**src/rtl/cpu_defs_pkg.sv**
```systemverilog
// Shared core definitions: instruction-buffer geometry and entry layout.
package cpu_defs;

  localparam int unsigned IB_DEPTH   = 8;
  localparam int unsigned IB_PTR_W   = 3;
  localparam int unsigned IB_ENTRY_W = 65;

  // Layout {excp, pc, inst}: INST [31:0], PC [63:32], EXCP [64].
  typedef struct packed {
    logic        excp;
    logic [31:0] pc;
    logic [31:0] inst;
  } ib_entry_t;

endpackage

```
**src/rtl/inst_buffer.sv**
```systemverilog
// Instruction buffer between fetch-check and decode: in-order FIFO with
// count-based full/empty, flushed by redirect, exception or ertn.
module inst_buffer
  import cpu_defs::*;
#(
  parameter int unsigned DEPTH = IB_DEPTH,
  parameter int unsigned PTR_W = IB_PTR_W
) (
  input  logic        clk,
  input  logic        reset,
  input  logic        flush,
  input  logic        excp_flush,
  input  logic        ertn_flush,
  input  logic        ib_valid,
  output logic        ib_ready,
  input  logic [31:0] inst_i,
  input  logic [31:0] vaddr_i,
  input  logic        excp_i,
  output logic        id_valid,
  input  logic        id_ready,
  output logic [31:0] id_inst,
  output logic [31:0] id_pc,
  output logic        id_excp
);

  localparam int unsigned CNT_W = PTR_W + 1;

  logic [PTR_W-1:0] head;
  logic [PTR_W-1:0] tail;
  logic [CNT_W-1:0] count;
  ib_entry_t        mem [DEPTH];
  ib_entry_t        wr_entry;
  ib_entry_t        head_entry;
  logic             any_flush;
  logic             push;
  logic             pop;

  assign any_flush = flush | excp_flush | ertn_flush;

  // Handshake status depends only on registered count.
  assign ib_ready = (count != CNT_W'(DEPTH));
  assign id_valid = (count != '0);
  assign push     = ib_valid & ib_ready;
  assign pop      = id_valid & id_ready;

  assign wr_entry = '{excp: excp_i, pc: vaddr_i, inst: inst_i};

  // Pointers and occupancy; a flush cycle discards both push and pop.
  always_ff @(posedge clk or posedge reset) begin
    if (reset) begin
      head  <= '0;
      tail  <= '0;
      count <= '0;
    end else if (any_flush) begin
      head  <= '0;
      tail  <= '0;
      count <= '0;
    end else begin
      if (push) tail <= tail + PTR_W'(1);
      if (pop)  head <= head + PTR_W'(1);
      if (push && !pop)      count <= count + CNT_W'(1);
      else if (pop && !push) count <= count - CNT_W'(1);
    end
  end

  // Storage is not reset; stale contents are hidden by the count mask.
  always_ff @(posedge clk) begin
    if (push && !any_flush) mem[tail] <= wr_entry;
  end

  always_comb begin
    head_entry = '0;
    if (id_valid) head_entry = mem[head];
  end

  assign id_inst = head_entry.inst;
  assign id_pc   = head_entry.pc;
  assign id_excp = head_entry.excp;

endmodule

```
**config.mk**
```make
export PLATFORM = ihp-sg13g2
export DESIGN_NAME = inst_buffer
export DESIGN_NICKNAME = d
export VERILOG_FILES = /design/src/rtl/cpu_defs_pkg.sv /design/src/rtl/inst_buffer.sv
export SDC_FILE = /design/constraint.sdc
export NUM_CORES = 1
export LEC_CHECK = 0
export ABC_AREA = 0
export BUFFER_PORTS_ARGS = -buffer_cell sg13g2_buf_2
export CORE_MARGIN = 30
export CORE_UTILIZATION = 40
export CTS_CLUSTER_SIZE = 6
export DETAILED_ROUTE_END_ITERATION = 6
export GPL_TIMING_DRIVEN = 0
export PLACE_DENSITY = 0.65
export SLEW_MARGIN = 20
export SYNTH_ARGS = -nofsm -noshare
export SYNTH_HDL_FRONTEND = slang
export SYNTH_SLANG_ARGS = --single-unit
```
**constraint.sdc**
```tcl
create_clock -name clk -period 2.3 [get_ports clk]
set_input_delay 0.115 -clock clk [delete_from_list [all_inputs] [get_ports clk]]
set_output_delay 0.115 -clock clk [all_outputs]
set_load 0.01 [all_outputs]
```
**ihp-sg13g2_excerpts/config.mk**
```make
# Some lines of ihp-sg13g2/config.mk
# A value set with ?= is a default, which the design's own settings replace.
export DONT_USE_CELLS += \
sg13g2_lgcp_1 \
sg13g2_sighold \
sg13g2_slgcp_1 \
sg13g2_dfrbp_2
export CORE_MARGIN ?= 17.5
export PLACE_DENSITY ?= 0.65
export MIN_ROUTING_LAYER    ?= Metal2
export MAX_ROUTING_LAYER    ?= Metal5
```
**ihp-sg13g2_excerpts/tech.lef**
```lef
# Some lines of ihp-sg13g2/lef/sg13g2_tech.lef
LAYER Metal1
  TYPE ROUTING ;
  DIRECTION HORIZONTAL ;
  PITCH 0.42 ;
  WIDTH 0.16 ;
END Metal1
LAYER Metal2
  TYPE ROUTING ;
  DIRECTION VERTICAL ;
  PITCH 0.48 ;
  WIDTH 0.20 ;
END Metal2
LAYER Metal3
  TYPE ROUTING ;
  DIRECTION HORIZONTAL ;
  PITCH 0.42 ;
  WIDTH 0.20 ;
END Metal3
LAYER Metal4
  TYPE ROUTING ;
  DIRECTION VERTICAL ;
  PITCH 0.48 ;
  WIDTH 0.20 ;
END Metal4
LAYER Metal5
  TYPE ROUTING ;
  DIRECTION HORIZONTAL ;
  PITCH 0.42 ;
  WIDTH 0.20 ;
END Metal5
# Some lines of ihp-sg13g2/lef/sg13g2_stdcell.lef
SITE CoreSite
  CLASS CORE ;
  SIZE 0.48 BY 3.78 ;
END CoreSite
```
**ihp-sg13g2_excerpts/setRC.tcl**
```tcl
# Some lines of ihp-sg13g2/setRC.tcl
# kohm/um and pF/um, for estimates until the routed wires are extracted.
set_layer_rc -layer Metal2 -resistance 2.53519E-03 -capacitance 1.69121E-04
set_layer_rc -layer Metal3 -resistance 1.54329E-03 -capacitance 1.82832E-04
set_layer_rc -layer Metal4 -resistance 6.31424E-04 -capacitance 1.66454E-04
set_layer_rc -layer Metal5 -resistance 6.84051E-04 -capacitance 8.57431E-05
set_wire_rc -signal -resistance 2.07259E-03 -capacitance 1.73072E-04
set_wire_rc -clock -resistance 2.48603E-03 -capacitance 1.44812E-04
```
**ihp-sg13g2_excerpts/cells.lib**
```liberty
/* Parts of the Liberty data used for synthesis and timing (excerpt, values as in the source).
   Cells: for some kinds of gate, the type with the most total area after synthesis of the first
   run. Some cells of the worst setup path after layout of the first run are included. Some of that
   path's arcs have their delay table, in full. Of an arc's conditions, only those that set its
   delay on the path are kept. Everything else is left out. */
/* ihp-sg13g2/lib/sg13g2_stdcell_typ_1p20V_25C.lib */
library (sg13g2_stdcell_typ_1p20V_25C) {
  delay_model : table_lookup;
  capacitive_load_unit (1,pf);
  leakage_power_unit : "1pW";
  time_unit : "1ns";
  voltage_unit : "1V";
  nom_temperature : 25;
  nom_voltage : 1.2;
  operating_conditions (sg13g2_stdcell_typ_1p20V_25C) {
    process : 1;
    temperature : 25;
    voltage : 1.2;
  }
  lu_table_template (TIMING_DELAY_7x7ds1) {
    variable_1 : input_net_transition;
    variable_2 : total_output_net_capacitance;
  }
  cell (sg13g2_buf_16) {
    area : 45.36;
    pin (X) {
      direction : "output";
      function : "A";
      max_capacitance : 4.8;
      timing () {
        related_pin : "A";
        timing_sense : positive_unate;
        timing_type : combinational;
        cell_fall (TIMING_DELAY_7x7ds1) {
          index_1 ("0.0186, 0.0966, 0.174, 0.3294, 0.6408, 1.263, 2.5074");
          index_2 ("0.001, 0.3744, 0.624, 1.0368, 1.728, 2.88, 4.8");
          values ( \
            "0.0631229, 0.12956, 0.165312, 0.223308, 0.320019, 0.480939, 0.749005", \
            "0.100157, 0.167888, 0.203552, 0.261638, 0.358405, 0.519348, 0.78702", \
            "0.124746, 0.194519, 0.230303, 0.288416, 0.385101, 0.546034, 0.813954", \
            "0.160312, 0.234926, 0.270804, 0.328902, 0.425571, 0.586231, 0.854067", \
            "0.208986, 0.292811, 0.329244, 0.386726, 0.482565, 0.643289, 0.910704", \
            "0.26891, 0.367907, 0.406347, 0.464199, 0.560185, 0.719694, 0.985989", \
            "0.346639, 0.465055, 0.50836, 0.569306, 0.66554, 0.826143, 1.0922" \
          );
        }
      }
    }
    pin (A) {
      direction : "input";
      capacitance : 0.0170499;
    }
  }
  cell (sg13g2_buf_8) {
    area : 23.5872;
    cell_leakage_power : 692.69;
    pin (X) {
      direction : "output";
      function : "A";
      max_capacitance : 2.4;
    }
    pin (A) {
      direction : "input";
      capacitance : 0.00856578;
    }
  }
  cell (sg13g2_dfrbpq_1) {
    area : 48.9888;
    cell_leakage_power : 510.516;
    pin (Q) {
      direction : "output";
      function : "IQ";
      max_capacitance : 0.3;
      timing () {
        related_pin : "CLK";
        timing_sense : non_unate;
        timing_type : rising_edge;
        cell_fall (TIMING_DELAY_7x7ds1) {
          index_1 ("0.0186, 0.0966, 0.174, 0.3294, 0.6408, 1.263, 2.5074");
          index_2 ("0.001, 0.0234, 0.039, 0.0648, 0.108, 0.18, 0.3");
          values ( \
            "0.154285, 0.209118, 0.243731, 0.300859, 0.396453, 0.555453, 0.820278", \
            "0.191894, 0.246853, 0.281603, 0.338701, 0.434144, 0.593605, 0.857955", \
            "0.217177, 0.272107, 0.306819, 0.363899, 0.459339, 0.618299, 0.883161", \
            "0.253708, 0.308658, 0.343414, 0.400468, 0.495945, 0.654813, 0.919667", \
            "0.304544, 0.359502, 0.394272, 0.451322, 0.546755, 0.705678, 0.97054", \
            "0.373717, 0.428682, 0.463415, 0.520528, 0.615938, 0.774976, 1.03977", \
            "0.460282, 0.51517, 0.549932, 0.607023, 0.702482, 0.861511, 1.12629" \
          );
        }
      }
    }
    pin (CLK) {
      direction : "input";
      capacitance : 0.00276968;
    }
    pin (D) {
      direction : "input";
      capacitance : 0.00141962;
    }
    pin (RESET_B) {
      direction : "input";
      capacitance : 0.00508666;
    }
    ff (IQ,IQN) {
      clear : "RESET_B'";
      clocked_on : "CLK";
      next_state : "D";
    }
  }
  cell (sg13g2_mux2_1) {
    area : 18.144;
    cell_leakage_power : 246.339;
    pin (X) {
      direction : "output";
      function : "(!S*A0)+(S*A1)";
      max_capacitance : 0.3;
      timing () {
        related_pin : "S";
        timing_sense : negative_unate;
        timing_type : combinational;
        when : "(A0 * !A1)";
        cell_fall (TIMING_DELAY_7x7ds1) {
          index_1 ("0.0186, 0.0966, 0.174, 0.3294, 0.6408, 1.263, 2.5074");
          index_2 ("0.001, 0.0234, 0.039, 0.0648, 0.108, 0.18, 0.3");
          values ( \
            "0.138607, 0.204684, 0.240811, 0.299048, 0.395457, 0.555442, 0.821987", \
            "0.171992, 0.237997, 0.274246, 0.332492, 0.428918, 0.58914, 0.855724", \
            "0.193266, 0.259153, 0.295551, 0.353757, 0.450214, 0.610351, 0.876965", \
            "0.223782, 0.289763, 0.326061, 0.384371, 0.480781, 0.640974, 0.90745", \
            "0.268417, 0.334422, 0.370815, 0.429111, 0.525507, 0.685743, 0.952196", \
            "0.330238, 0.396961, 0.433315, 0.491585, 0.588106, 0.748273, 1.01484", \
            "0.412935, 0.481315, 0.517845, 0.576458, 0.672935, 0.833431, 1.0999" \
          );
        }
      }
    }
    pin (A0) {
      direction : "input";
      capacitance : 0.00278055;
    }
    pin (A1) {
      direction : "input";
      capacitance : 0.00288461;
    }
    pin (S) {
      direction : "input";
      capacitance : 0.00505031;
    }
  }
}
```
# After elaboration in Yosys (flattened, before gate mapping)
# Memory sizes are Yosys's and may differ from the RTL's.
# Cells that the tools add are included.
[word_totals]
regBits = 10
latch_bits = 0
ram_bits = 520
mem_bits_ro = 0
out_inout_bits = 67
elab_cells = 33
mem_count = 1
[mem_list]
columns = ["name", "depth", "width", "rd", "rd_clocked_by_memory_dff", "write_ports", "line_no", "text"]
rows = [
  ["mem", 8, 65, 1, 0, 1, "inst_buffer.sv:31", "ib_entry_t mem [DEPTH];"],
]
[op_classes]
add_sub_neg = 4
mul = 0
n_div = 0
order_cmp = 0
eq_ne = 1
shift = 0
muxes = 10
bitwise_logic = 4
reduce_logical = 10
[ops]
columns = ["operator", "count"]
rows = [
  ["2-to-1 mux 65 bit", 1],
  ["2-to-1 mux 3 bit", 4],
  ["2-to-1 mux 4 bit", 3],
  ["adder 3 x 1 -> 3 bit, second input constant", 2],
  ["adder 4 x 1 -> 4 bit, second input constant", 1],
  ["inequality test 4 bit, second input constant", 1],
  ["nonzero test 2 bit", 2],
  ["nonzero test 4 bit", 1],
  ["subtractor 4 x 1 -> 4 bit, second input constant", 1],
  ["logical AND 1 bit", 3],
  ["zero test 1 bit", 3],
  ["nonzero test 3 bit", 1],
  ["bitwise AND 1 bit", 2],
  ["2-to-1 mux 1 bit", 2],
  ["bitwise OR 1 bit", 2],
]

# Logic depth before layout (Yosys ltp)
# Gate-level depths: netlist of the first run.
[logic_depth]
depth_word = 7
mapped_depth = 10
ltp_nobuf = 6

# Worst setup path after synthesis of the first run
# No wires, ideal clock.
[synth_timing]
kind = "register to register"
start = "reg count[2]"
end = "mem mem[3][14] (netlist bit)"
setup_time_ps = 122
arrival_ps = 1128
path_slack_ps = 1050
path_stages_with_launch = 11
path_buffers = 6
period_less_slack_ps = 1250
cell_sequence = "dfrbpq_1 -> buf_8 -> nor3_2 -> a21o_1 -> buf_8 -> buf_16 -> or3_1 -> buf_8 -> buf_16 -> buf_8 -> mux2_1"
[synth_between]
elab_chain_cells = 5
[synth_rtl]
columns = ["element", "line_no", "text"]
rows = [
  ["from (decl)", "inst_buffer.sv:30", "logic [CNT_W-1:0] count;"],
  ["from (signal assigned)", "inst_buffer.sv:61", "if (push && !pop) count <= count + CNT_W'(1);"],
  ["from (signal assigned)", "inst_buffer.sv:62", "else if (pop && !push) count <= count - CNT_W'(1);"],
  ["inequality test 4 bit", "inst_buffer.sv:41", "assign ib_ready = (count != CNT_W'(DEPTH));"],
  ["bitwise AND 1 bit", "inst_buffer.sv:43", "assign push = ib_valid & ib_ready;"],
  ["logical AND 1 bit", "inst_buffer.sv:68", "if (push && !any_flush) mem[tail] <= wr_entry;"],
  ["2-to-1 mux 1 bit", "inst_buffer.sv:68", ""],
  ["2-to-1 mux 1 bit (not written as such)", "inst_buffer.sv:68", ""],
  ["to (decl)", "inst_buffer.sv:31", ""],
]
# No other way between the ends.

# Final worst setup path of the first run
[layout_timing]
start = "reg count[3]"
end = "mem mem[7][52] (netlist bit)"
# Same word-level chain as after synthesis.

# Use of the excerpt's cells after synthesis of the first run
[synth_cells_by_type]
columns = ["lib_cell", "count", "total_area_um2"]
rows = [
  ["dfrbpq_1", 530, 25964.1],
  ["mux2_1", 522, 9471.2],
  ["buf_8", 52, 1226.5],
  ["buf_16", 2, 90.7],
  ["other types (26)", 527, 8388.0],
  ["all cells", 1633, 45140.5],
]

# Cell delays on the worst setup path of the routed design of the first run
# Extracted parasitics: loads include the wires, and delays are computed at the effective capacitance, not at the whole load.
[layout_path_start]
kind = "register to register"
launch_clk_at_ns = 0.3381
[layout_arcs]
columns = ["lib_cell", "arc", "edges", "input_wire_delay_ns", "in_slew_ns", "load_cap_pF", "cell_delay_ns"]
rows = [
  ["dfrbpq_1", "CLK -> Q", "rise -> fall", 0.0000, 0.0225, 0.0033, 0.1617],
  ["buf_2", "A -> X", "fall -> fall", 0.0000, 0.0205, 0.0098, 0.0737],
  ["buf_1", "A -> X", "fall -> fall", 0.0001, 0.0276, 0.0308, 0.1283],
  ["a21o_1", "A1 -> X", "fall -> fall", 0.0004, 0.1011, 0.0092, 0.1467],
  ["buf_8", "A -> X", "fall -> fall", 0.0001, 0.0444, 0.0281, 0.0848],
  ["buf_16", "A -> X", "fall -> fall", 0.0002, 0.0263, 0.0198, 0.0701],
  ["buf_1", "A -> X", "fall -> fall", 0.0002, 0.0199, 0.0484, 0.1638],
  ["nor3_2", "A -> Y", "fall -> rise", 0.0003, 0.1541, 0.0136, 0.1641],
  ["buf_4", "A -> X", "rise -> rise", 0.0002, 0.1240, 0.0676, 0.1764],
  ["buf_2", "A -> X", "rise -> rise", 0.0008, 0.0846, 0.1085, 0.2431],
  ["buf_8", "A -> X", "rise -> rise", 0.0044, 0.2260, 0.0250, 0.1401],
  ["buf_1", "A -> X", "rise -> rise", 0.0002, 0.0350, 0.0768, 0.2692],
  ["mux2_1", "S -> X", "rise -> fall", 0.0024, 0.3160, 0.0050, 0.2329],
]
[layout_capture]
arrival_ns = 2.4025
t_required_ns = 2.5193
path_slack_ns = 0.1169

==> results of run 1 <==
## state kept, by name, summed over array words and instances, names as in the netlist
signal,cells
head,3
mem,520
count,4
tail,3
## power by group through the flow
stage	sequential (mW)	combinational, mW	clock [mW]
6_report	13.1	1.02	10.2
5_1_grt	13.1	1.14	10.7
3_3_place_gp	13.2	0.991	0
3_5_place_dp	13.2	1.01	0
4_1_cts	13.1	1.02	10.3
2_1_floorplan	13.1	0.807	0
## cell type report
type                            instances  area share (%)
Timing Repair Buffer                  186            2.89
Clock inverter                          1          0.0196
Multi-Input combinational cell        909            30.1
Clock buffer                          113            9.21
Inverter                                5          0.0489
Tie cell                              520            6.78
Sequential cell                       530            46.6
Buffer                                188            4.28
## cells by family after synthesis
family	Yosys count
and+or+nand+nor	174
DFF	530
xor gates and xnor gates	5
AOI/OAI and AO/OA	78
other	1
buffers and inverters	193
muxes	652
## placed cells by master, fill, tap and decap left out, types with 3 or more instances in the layout
cell type / count
dfrbpq_1: 530
mux2_1: 522
tiehi: 520
buf_1: 168
buf_2: 139
mux4_1: 130
buf_16: 115
nor2_1: 70
a21oi_1: 70
nor2b_1: 68
buf_8: 52
buf_4: 11
nand2_1: 8
inv_1: 5
o21ai_1: 4
nand3_1: 4
nor4_2: 4
a21o_1: 3
nor3_2: 3
xor2_1: 3
nor2_2: 3
## what timing repair did
item | CTS | global route
hold endpoints to repair | 2 | 0
hold buffers | 2 | 0
gates resized for setup | 19 | 31
endpoints found under the setup margin | 178 | 169
## stage by stage
step           setup TNS [ns]  utilization (%)  hold WS [ns]
6_report                    0             49.9        0.0511
5_1_grt                     0             49.9       0.00246
4_1_cts                     0             49.8       0.00741
3_5_place_dp           -11.13             45.1         0.307
3_3_place_gp                0             44.4         0.302
2_1_floorplan               0                -         0.202
## worst max-delay path by stage
stage                                    start                   end  slack, ns  cells after the start
final                     count[3]$_DFFE_PP0P_  mem[7][52]$_DFFE_PP_       0.12                     12
after global routing      count[2]$_DFFE_PP0P_  mem[3][35]$_DFFE_PP_      0.004                     13
after CTS                  head[0]$_DFFE_PP0P_             id_pc[31]       0.01                      9
after detailed placement  count[2]$_DFFE_PP0P_  mem[3][46]$_DFFE_PP_      -0.14                     13
after global placement     head[2]$_DFFE_PP0P_            id_inst[2]       0.43                      6
after floorplan           count[2]$_DFFE_PP0P_  mem[3][14]$_DFFE_PP_       1.05                     10
## per-layer routing
layer   part of all wire [%]  global-route usage [%]  vias up
Metal5                 0.024                       0        -
Metal4                  0.69                       0        4
Metal3                    46                    12.5       90
Metal2                    53                    17.8     6581
Metal1                     -                       -     7593
==> results.toml, run 1 <==
[routing]
first_drt_iteration_drcs = 546
wl_metal4_um = 610
vias = 14268
metal2_routed_wirelength_after_detailed_routing_um = 47500
routed_wirelength_um = 88900
drt_first_pass_iters = 4
route.detailed.drc = 0
dr_wl_metal3_um = 40800
post_drt_via_cell_ratio = 5.82
drt.antenna.violating_nets = 0
average_wire_per_standard_cell_um = 36.2

[place]
dp_cells = 2336
port_buffers = 72
place.gp.congestion = 0.499
place_ws_ns = -0.145
dp.final_hpwl_um = 66500
postPlaceCellArea_sq_um = 50400

[worst_setup_path]
critPathArrivalTime_ns = 2.40
critical-path-max-stage-delay_ns = 0.27
reg2regPathDepth = 12
worst-path-buf-inv = 9
cp_common_cell = "buf_1"
worstPathCellList = "buf_2 -> buf_1 -> a21o_1 -> buf_8 -> buf_16 -> buf_1 -> nor3_2 -> buf_4 -> buf_2 -> buf_8 -> buf_1 -> mux2_1"
library_cell_contributing_the_largest_single_delay_on_the_critical_path = "buf_1"
worst_r2r_endpoint = "mem[7][52]$_DFFE_PP_"
cp_top_family = "buffers and inverters"
timing.rr.start = "count[3]$_DFFE_PP0P_"
critPathRequiredTime_ns = 2.52
critical_path.endpoint_type = "flop"
setup.reg_to_reg.worst_slack_ns = 0.12
cp_max_fo = 8
setup.worst_path.start_class = "flop"
setup.worst_path.class = "reg -> reg"

[clock_tree]
clkLatencyLatePin_ns = 0.34
cts-root-to-sink-buffers = 3
post-cts-setup-buffer-count = 0
cts_tree = "built"
clock_tree.root_cell = "buf_16"
cts_buffers = 106
worst_path_clk_slew_ns = 0.02
number_of_clock_sinks = 530
number_of_levels_the_h_tree_was_split_into = 4

[timing]
max_fanout_violation_count = 1
worst_slack_ns = 0.117
max_freq_mhz = 458
worst_tran_pin_value_ns = 0.506
final_hold_viol_count = 0
clock_skew_ns = 0.00415
timing.final.setup_violations = 0
timing.slew.headroom_pct = 79.8
grt_setup_unrepaired = "false"
finalCritPeriodShare_pct = 94.9
number_of_max_slew_violations_in_the_final_report = 0
min_period_ns = 2.18

[floorplanning]
die_height_um = 396
design.die.area_sq_um = 157000
fp.coreArea_sq_um = 112000
row_count = 88
floorplan.tapcells = 0
die_x_um = 396
top_level_ports = 139
floorplan.initialDensity_pct = 40.4

[power]
clkPwrFrac_pct = 42.0
powerDensity_nw_per_um2 = 437
p_total_mw = 24.3
cellInternalPower_mw = 20.6
power_switching_share_pct = 15.1
ir_worst_vdd_mv = 7.19
p_switching_mw = 3.68
p_leak_nw = 3920
fraction_of_power_consumed_by_sequential_logic_pct = 53.8
combPwrFrac_pct = 4.2

[grt]
grt_antenna_before_repair = 1
grt_max_degree = 17
gr-total-overflow = 0
first_global_vias = 16217
grt_use_total_pct = 7.45
grt_pass1_wl_um = 131000

[layout]
post-route-cell-area_sq_um = 55700
drive_above_1_share_pct = 13.5
num-nets-final = 2518
instances_no_fill = 2452
fill_cells = 5857
multi_input_comb_area_sq_um = 16800
synthToLayoutAreaGrowth_pct = 23.3
antenna_cells = 0
ff_latch_area_sq_um = 26000

[worst_hold_path]
hp-class = "in -> async"

[yosys]
synthMuxAreaShare_pct = 32.0
synth_xor_xnor_area_share_pct = 0.161
yosysTopAreaCell = "dfrbpq_1"
synth_top_area_share_pct = 57.5
synthesis.area_per_instance_sq_um = 27.6
synth-compound-area-share_pct = 1.60
dominantRegCellSynth = "dfrbpq_1"
seq_area_frac_synth_pct = 57.5
yosysWarnings = 1
synth.area.top_cells = "dfrbpq_1 (58%), mux2_1 (21%), mux4_1 (11%)"
yosysMostFrequentCell = "dfrbpq_1"
synthSimpleGateAreaFrac_pct = 3.41
synth_comb_area_leader = "multiplexers"
post_synth_most_frequent_cells = "dfrbpq_1 (530), mux2_1 (522), mux4_1 (130)"
netlist_instances = 1633
postSynthRegisterBits = 530
post_synth_instance_area_sq_um = 45100
ys_types = 30

[outcome]
status = "finished with violations"
failed_checks = "fanout limit"

[run]
drv.max_cap_violation_count = 0
(Power assumes the default switching activity.)
==> run 2, diff against run 1 <==
- MAX_ROUTING_LAYER: unset -> Metal4
==> run 2 against run 1 <==
Net effect:
- flip-flop and latch count unchanged
- sequential share of layout area about the same
- clock skew up 0.0022 ns
- largest power group unchanged
- first-iteration DRC count down 1.6%
- the flow still finishes with violations (fanout limit)
==> results.toml, run 2 (same netlist as run 1, synthesis figures left out) <==
[clock_tree]
cts-root-to-sink-buffers = 3
clkLatencyLatePin_ns = 0.34
clock_tree.root_cell = "buf_16"
cts_tree = "built"
post-cts-setup-buffer-count = 0
worst_path_clk_slew_ns = 0.02
number_of_levels_the_h_tree_was_split_into = 4
number_of_clock_sinks = 530
cts_buffers = 106

[floorplanning]
die_x_um = 396
design.die.area_sq_um = 157000
die_height_um = 396
row_count = 88
fp.coreArea_sq_um = 112000
floorplan.initialDensity_pct = 40.4
top_level_ports = 139
floorplan.tapcells = 0

[place]
place.gp.congestion = 0.618
postPlaceCellArea_sq_um = 50400
port_buffers = 72
dp.final_hpwl_um = 66500
dp_cells = 2336

[routing]
average_wire_per_standard_cell_um = 36.3
metal2_routed_wirelength_after_detailed_routing_um = 47700
drt_first_pass_iters = 4
route.detailed.drc = 0
drt.antenna.violating_nets = 0
dr_wl_metal3_um = 40800
routed_wirelength_um = 89000
wl_metal4_um = 400
post_drt_via_cell_ratio = 5.84
vias = 14332
first_drt_iteration_drcs = 537

[worst_setup_path]
library_cell_contributing_the_largest_single_delay_on_the_critical_path = "buf_1"
cp_max_fo = 8
reg2regPathDepth = 12
critical_path.endpoint_type = "flop"
worstPathCellList = "buf_2 -> buf_1 -> a21o_1 -> buf_8 -> buf_16 -> buf_1 -> nor3_2 -> buf_4 -> buf_2 -> buf_8 -> buf_1 -> mux2_1"
setup.worst_path.start_class = "flop"
cp_common_cell = "buf_1"
critical-path-max-stage-delay_ns = 0.26
critPathArrivalTime_ns = 2.40
critPathRequiredTime_ns = 2.52
setup.worst_path.class = "reg -> reg"

[timing]
fin_setup_tns_ns = 0
max_freq_mhz = 459
clock_skew_ns = 0.00637
number_of_max_slew_violations_in_the_final_report = 0
final_hold_viol_count = 0
worst_tran_pin_value_ns = 0.511
max_fanout_violation_count = 1
timing.final.setup_violations = 0
grt_setup_unrepaired = "false"
min_period_ns = 2.18
timing.slew.headroom_pct = 79.6
finalCritPeriodShare_pct = 94.7

[layout]
num-nets-final = 2518
synthToLayoutAreaGrowth_pct = 23.3
number_of_flip_flops_under_the_largest_register_name = 520
instances_no_fill = 2453
layout.cells.most_common_list = "dfrbpq_1 (530), mux2_1 (522), tiehi (520), buf_1 (166), buf_2 (141)"
mostFrequentLayoutCell = "dfrbpq_1"
drive_above_1_share_pct = 13.6
post-route-cell-area_sq_um = 55700
largest_regs = "mem (520), count (4)"
regMostFlops = "mem"

[grt]
gr-total-overflow = 0
grt_use_total_pct = 10.3
gr-usage-metal4_pct = 0
grt_antenna_before_repair = 1
metal2_usage_pct = 17.8
grt_max_degree = 17
first_global_vias = 16309
metal3_usage_pct = 12.5
grt_pass1_wl_um = 131000
globalRoute.busiestLayer = "Metal2"

[worst_hold_path]
hp-class = "in -> async"

[outcome]
failed_checks = "fanout limit"
status = "finished with violations"

[power]
p_total_mw = 24.3
p_leak_nw = 3920
ir_worst_vdd_mv = 7.22
powerDensity_nw_per_um2 = 437

[run]
drv.max_cap_violation_count = 0
-- run 2: path summary, 6_finish.rpt --
path / from / to / slack (ns)
setup / recovery: count[3]$_DFFE_PP0P_ / mem[7][52]$_DFFE_PP_ / 0.12
setup reg to reg: count[3]$_DFFE_PP0P_ / mem[7][52]$_DFFE_PP_ / 0.12
min in group clk: vaddr_i[17] / mem[2][49]$_DFFE_PP_ / 0.06
hold / removal: reset / tail[0]$_DFFE_PP0P_ / 0.05
hold reg to reg: mem[7][12]$_DFFE_PP_ / mem[7][12]$_DFFE_PP_ / 0.31
max in group asynchronous: reset / head[0]$_DFFE_PP0P_ / 1.94
-- run 2: critical path, delay by kind of cell, from the launching register on --
family	cells	cell delay, ns
buffers and inverters	9	1.32
multiplexers	1	0.23
flip-flops	1	0.16
AND/OR/NAND/NOR	1	0.16
AO/OA/AOI/OAI	1	0.15
-- run 2: power by group --
| group | internal (mW) | total, mW | switching, mW |
|---|---|---|---|
| Sequential | 13.0 | 13.1 | 0.120 |
| Clock | 7.12 | 10.2 | 3.12 |
| Combinational | 0.567 | 1.03 | 0.458 |
-- run 2: timing repair --
item	4_1_cts	5_1_grt
resized for setup	19	34
hold buffers	2	0
pin swaps	0	0
endpoints found under the setup margin	178	191
endpoints found under the hold margin	2	0
-- run 2: through the flow --
step	worst slack [ns]	hold slack [ns]	util (%)
after CTS	0.0120	0.00741	49.8
after global routing	0.0184	0.00235	49.9
after global placement	0.432	0.302	44.4
after floorplan	1.05	0.202	-
final	0.123	0.0498	49.9
after detailed placement	-0.145	0.307	45.1
-- run 2: per-layer routing --
layer | vias up | part of all wire, %
Metal4 | 0 | 0.45
Metal3 | 85 | 46
Metal5 | - | 0
Metal2 | 6650 | 54
Metal1 | 7597 | -
-- run 2: layout make-up --
class | instances | area (sq um)
plain buffers | 188 | 2380
clock buffers | 113 | 5130
inverters | 5 | 27.2
multi-input cells | 909 | 16800
flip-flops and latches | 530 | 26000
repair buffers | 186 | 1610
diodes | 1 | 5.44
clock inverters | 1 | 10.9
tie cells | 520 | 3770
fillers | 5858 | 55900
==> run 3, diff against run 2 <==
- ABC_CLOCK_PERIOD_IN_PS: unset -> 2300
- CORE_UTILIZATION: 40 -> 55
- PLACE_DENSITY: 0.65 -> 0.83
- SLEW_MARGIN: 20 -> 40
==> run 3 against run 2 <==
Net effect:
- the run still ends with fanout limit unresolved
- combinational power about the same
- clock skew is 0.0018 ns higher
- non-clock buffer count fell by 1
- final area fell by 0.12%
- register-to-register slack better by 0.02 ns
- sequential share of layout area rose by 0.056 points
- critical path type unchanged
- largest power group unchanged
==> results.toml, run 3 (same netlist as run 1, synthesis figures left out) <==
[outcome]
status = "finished with violations"
failed_checks = "fanout limit"

[timing]
grt_setup_unrepaired = "false"
finalCritPeriodShare_pct = 94.0
final_hold_viol_count = 0
timing.final.setup_violations = 0
min_period_ns = 2.16
finalHoldWorstSlack_ns = 0.0674
timing.slew.headroom_pct = 79.2
max_freq_mhz = 463
worst_tran_pin_value_ns = 0.521
number_of_max_slew_violations_in_the_final_report = 0
max_fanout_violation_count = 1
clock_skew_ns = 0.00818

[layout]
mostFrequentLayoutCell = "dfrbpq_1"
fill_cells = 3237
synthToLayoutAreaGrowth_pct = 23.2
post-route-cell-area_sq_um = 55600
regMostFlops = "mem"
largest_regs = "mem (520), count (4)"
drive_above_1_share_pct = 13.1
num-nets-final = 2517
antenna_cells = 0
layout.cells.most_common_list = "dfrbpq_1 (530), mux2_1 (522), tiehi (520), buf_1 (174), buf_2 (136)"
number_of_flip_flops_under_the_largest_register_name = 520
final_core_util_pct = 68.6

[routing]
top_layer = "Metal4"
vias = 14812
first_drt_iteration_drcs = 691
dr_wl_metal3_um = 38600
route.detailed.drc = 0
drt.antenna.violating_nets = 0
metal2_routed_wirelength_after_detailed_routing_um = 48100
average_wire_per_standard_cell_um = 36.1
routed_wirelength_um = 88500
wl_metal4_um = 1810
drt_first_pass_iters = 4
post_drt_via_cell_ratio = 6.04

[worst_setup_path]
critical_path.endpoint_type = "flop"
critical-path-max-stage-delay_ns = 0.26
worstPathCellList = "buf_2 -> buf_1 -> a21o_1 -> buf_8 -> buf_16 -> buf_1 -> nor4_2 -> buf_8 -> buf_2 -> buf_8 -> buf_1 -> mux2_1"
critPathArrivalTime_ns = 2.37
setup.reg_to_reg.worst_slack_ns = 0.14
cp_max_fo = 8
library_cell_contributing_the_largest_single_delay_on_the_critical_path = "buf_1"
setup.worst_path.class = "reg -> reg"
critPathRequiredTime_ns = 2.50
cp_top_family = "buffers and inverters"
worst-path-buf-inv = 9
setup.worst_path.start_class = "flop"

[power]
p_leak_nw = 2060
powerDensity_nw_per_um2 = 438
ir_worst_vdd_mv = 7.40

[grt]
grt_antenna_before_repair = 0
grt_pass1_wl_um = 132000
grt_use_total_pct = 13.0
gr-total-overflow = 0
grt_max_degree = 17
first_global_vias = 16620

[worst_hold_path]
hp-class = "in -> async"

[floorplanning]
row_count = 75
die_x_um = 346
floorplan.tapcells = 0
design.die.area_sq_um = 120000
top_level_ports = 139
die_height_um = 346
floorplan.initialDensity_pct = 55.7
fp.coreArea_sq_um = 81100

[place]
place.gp.congestion = 0.627
port_buffers = 72
dp.final_hpwl_um = 65000
postPlaceCellArea_sq_um = 50400

[clock_tree]
number_of_clock_sinks = 530
number_of_levels_the_h_tree_was_split_into = 4
cts_tree = "built"
cts-root-to-sink-buffers = 3
cts_buffers = 106
clock_tree.root_cell = "buf_16"
worst_path_clk_slew_ns = 0.02
clkLatencyLatePin_ns = 0.33

[run]
drv.max_cap_violation_count = 0
[run 3: cell types whose count changed in the layout (fill, tap and decap cells not counted), sizes merged]
| cell | before | now |
|---|---|---|
| antennanp | 1 | 0 |
| dlygate4sd3 | 2 | 1 |
[run 3: power by group]
| part | switching [mW] | total [mW] | internal [mW] |
|---|---|---|---|
| Clock | 3.09 | 10.2 | 7.11 |
| Combinational | 0.460 | 1.03 | 0.566 |
| Sequential | 0.128 | 13.1 | 13.0 |
| Total | 3.68 | 24.3 | 20.6 |
[run 3: timing repair]
item	CTS	global route
endpoints found under the hold margin	1	0
resized for setup	17	21
setup buffers	0	0
pin swaps	0	0
hold buffers	1	0
setup endpoints to repair	186	136
[run 3: area by class of cell]
cell class	instances	area [sq um]	area share [%]
buffer	188	2380	4.28
clock buffer	113	5130	9.22
clock inverter	1	10.9	0.0196
inverter	5	27.2	0.0489
multi-input combinational	909	16800	30.1
sequential	530	26000	46.7
tie	520	3770	6.79
timing repair buffer	185	1570	2.82
[run 3: metal layers]
layer	global-route usage, %	up-vias
Metal5	-	-
Metal1	-	7586
Metal3	15.0	173
Metal4	0.419	0
Metal2	23.1	7053
[run 3: final timing paths]
kind,from,endpoint,cells after the start
min,reset,tail[1]$_DFFE_PP0P_,2
max in group asynchronous,reset,head[2]$_DFFE_PP0P_,3
min reg2reg,mem[4][23]$_DFFE_PP_,mem[4][23]$_DFFE_PP_,1
min in group clk,id_ready,head[1]$_DFFE_PP0P_,4
max,count[3]$_DFFE_PP0P_,mem[2][16]$_DFFE_PP_,12
max reg2reg,count[3]$_DFFE_PP0P_,mem[2][16]$_DFFE_PP_,12
[run 3: through the flow]
step	power [mW]	std cells	setup WS, ns	setup TNS [ns]
after floorplan	13.9	2152	1.05	0
after global placement	14.1	2224	0.568	0
after detailed placement	14.2	2336	-0.134	-9.95
after CTS	24.3	2451	0.0235	0
after global routing	24.8	2451	0.00147	0
final	24.3	2451	0.138	0
[run 3: worst register-to-register path, delay by kind of cell, from the launching register on]
kind                   cells  stage delay, ns
flip-flops                 1            0.16
multiplexers               1            0.23
AO/OA/AOI/OAI              1            0.15
AND/OR/NAND/NOR            1            0.21
buffers and inverters      9            1.28
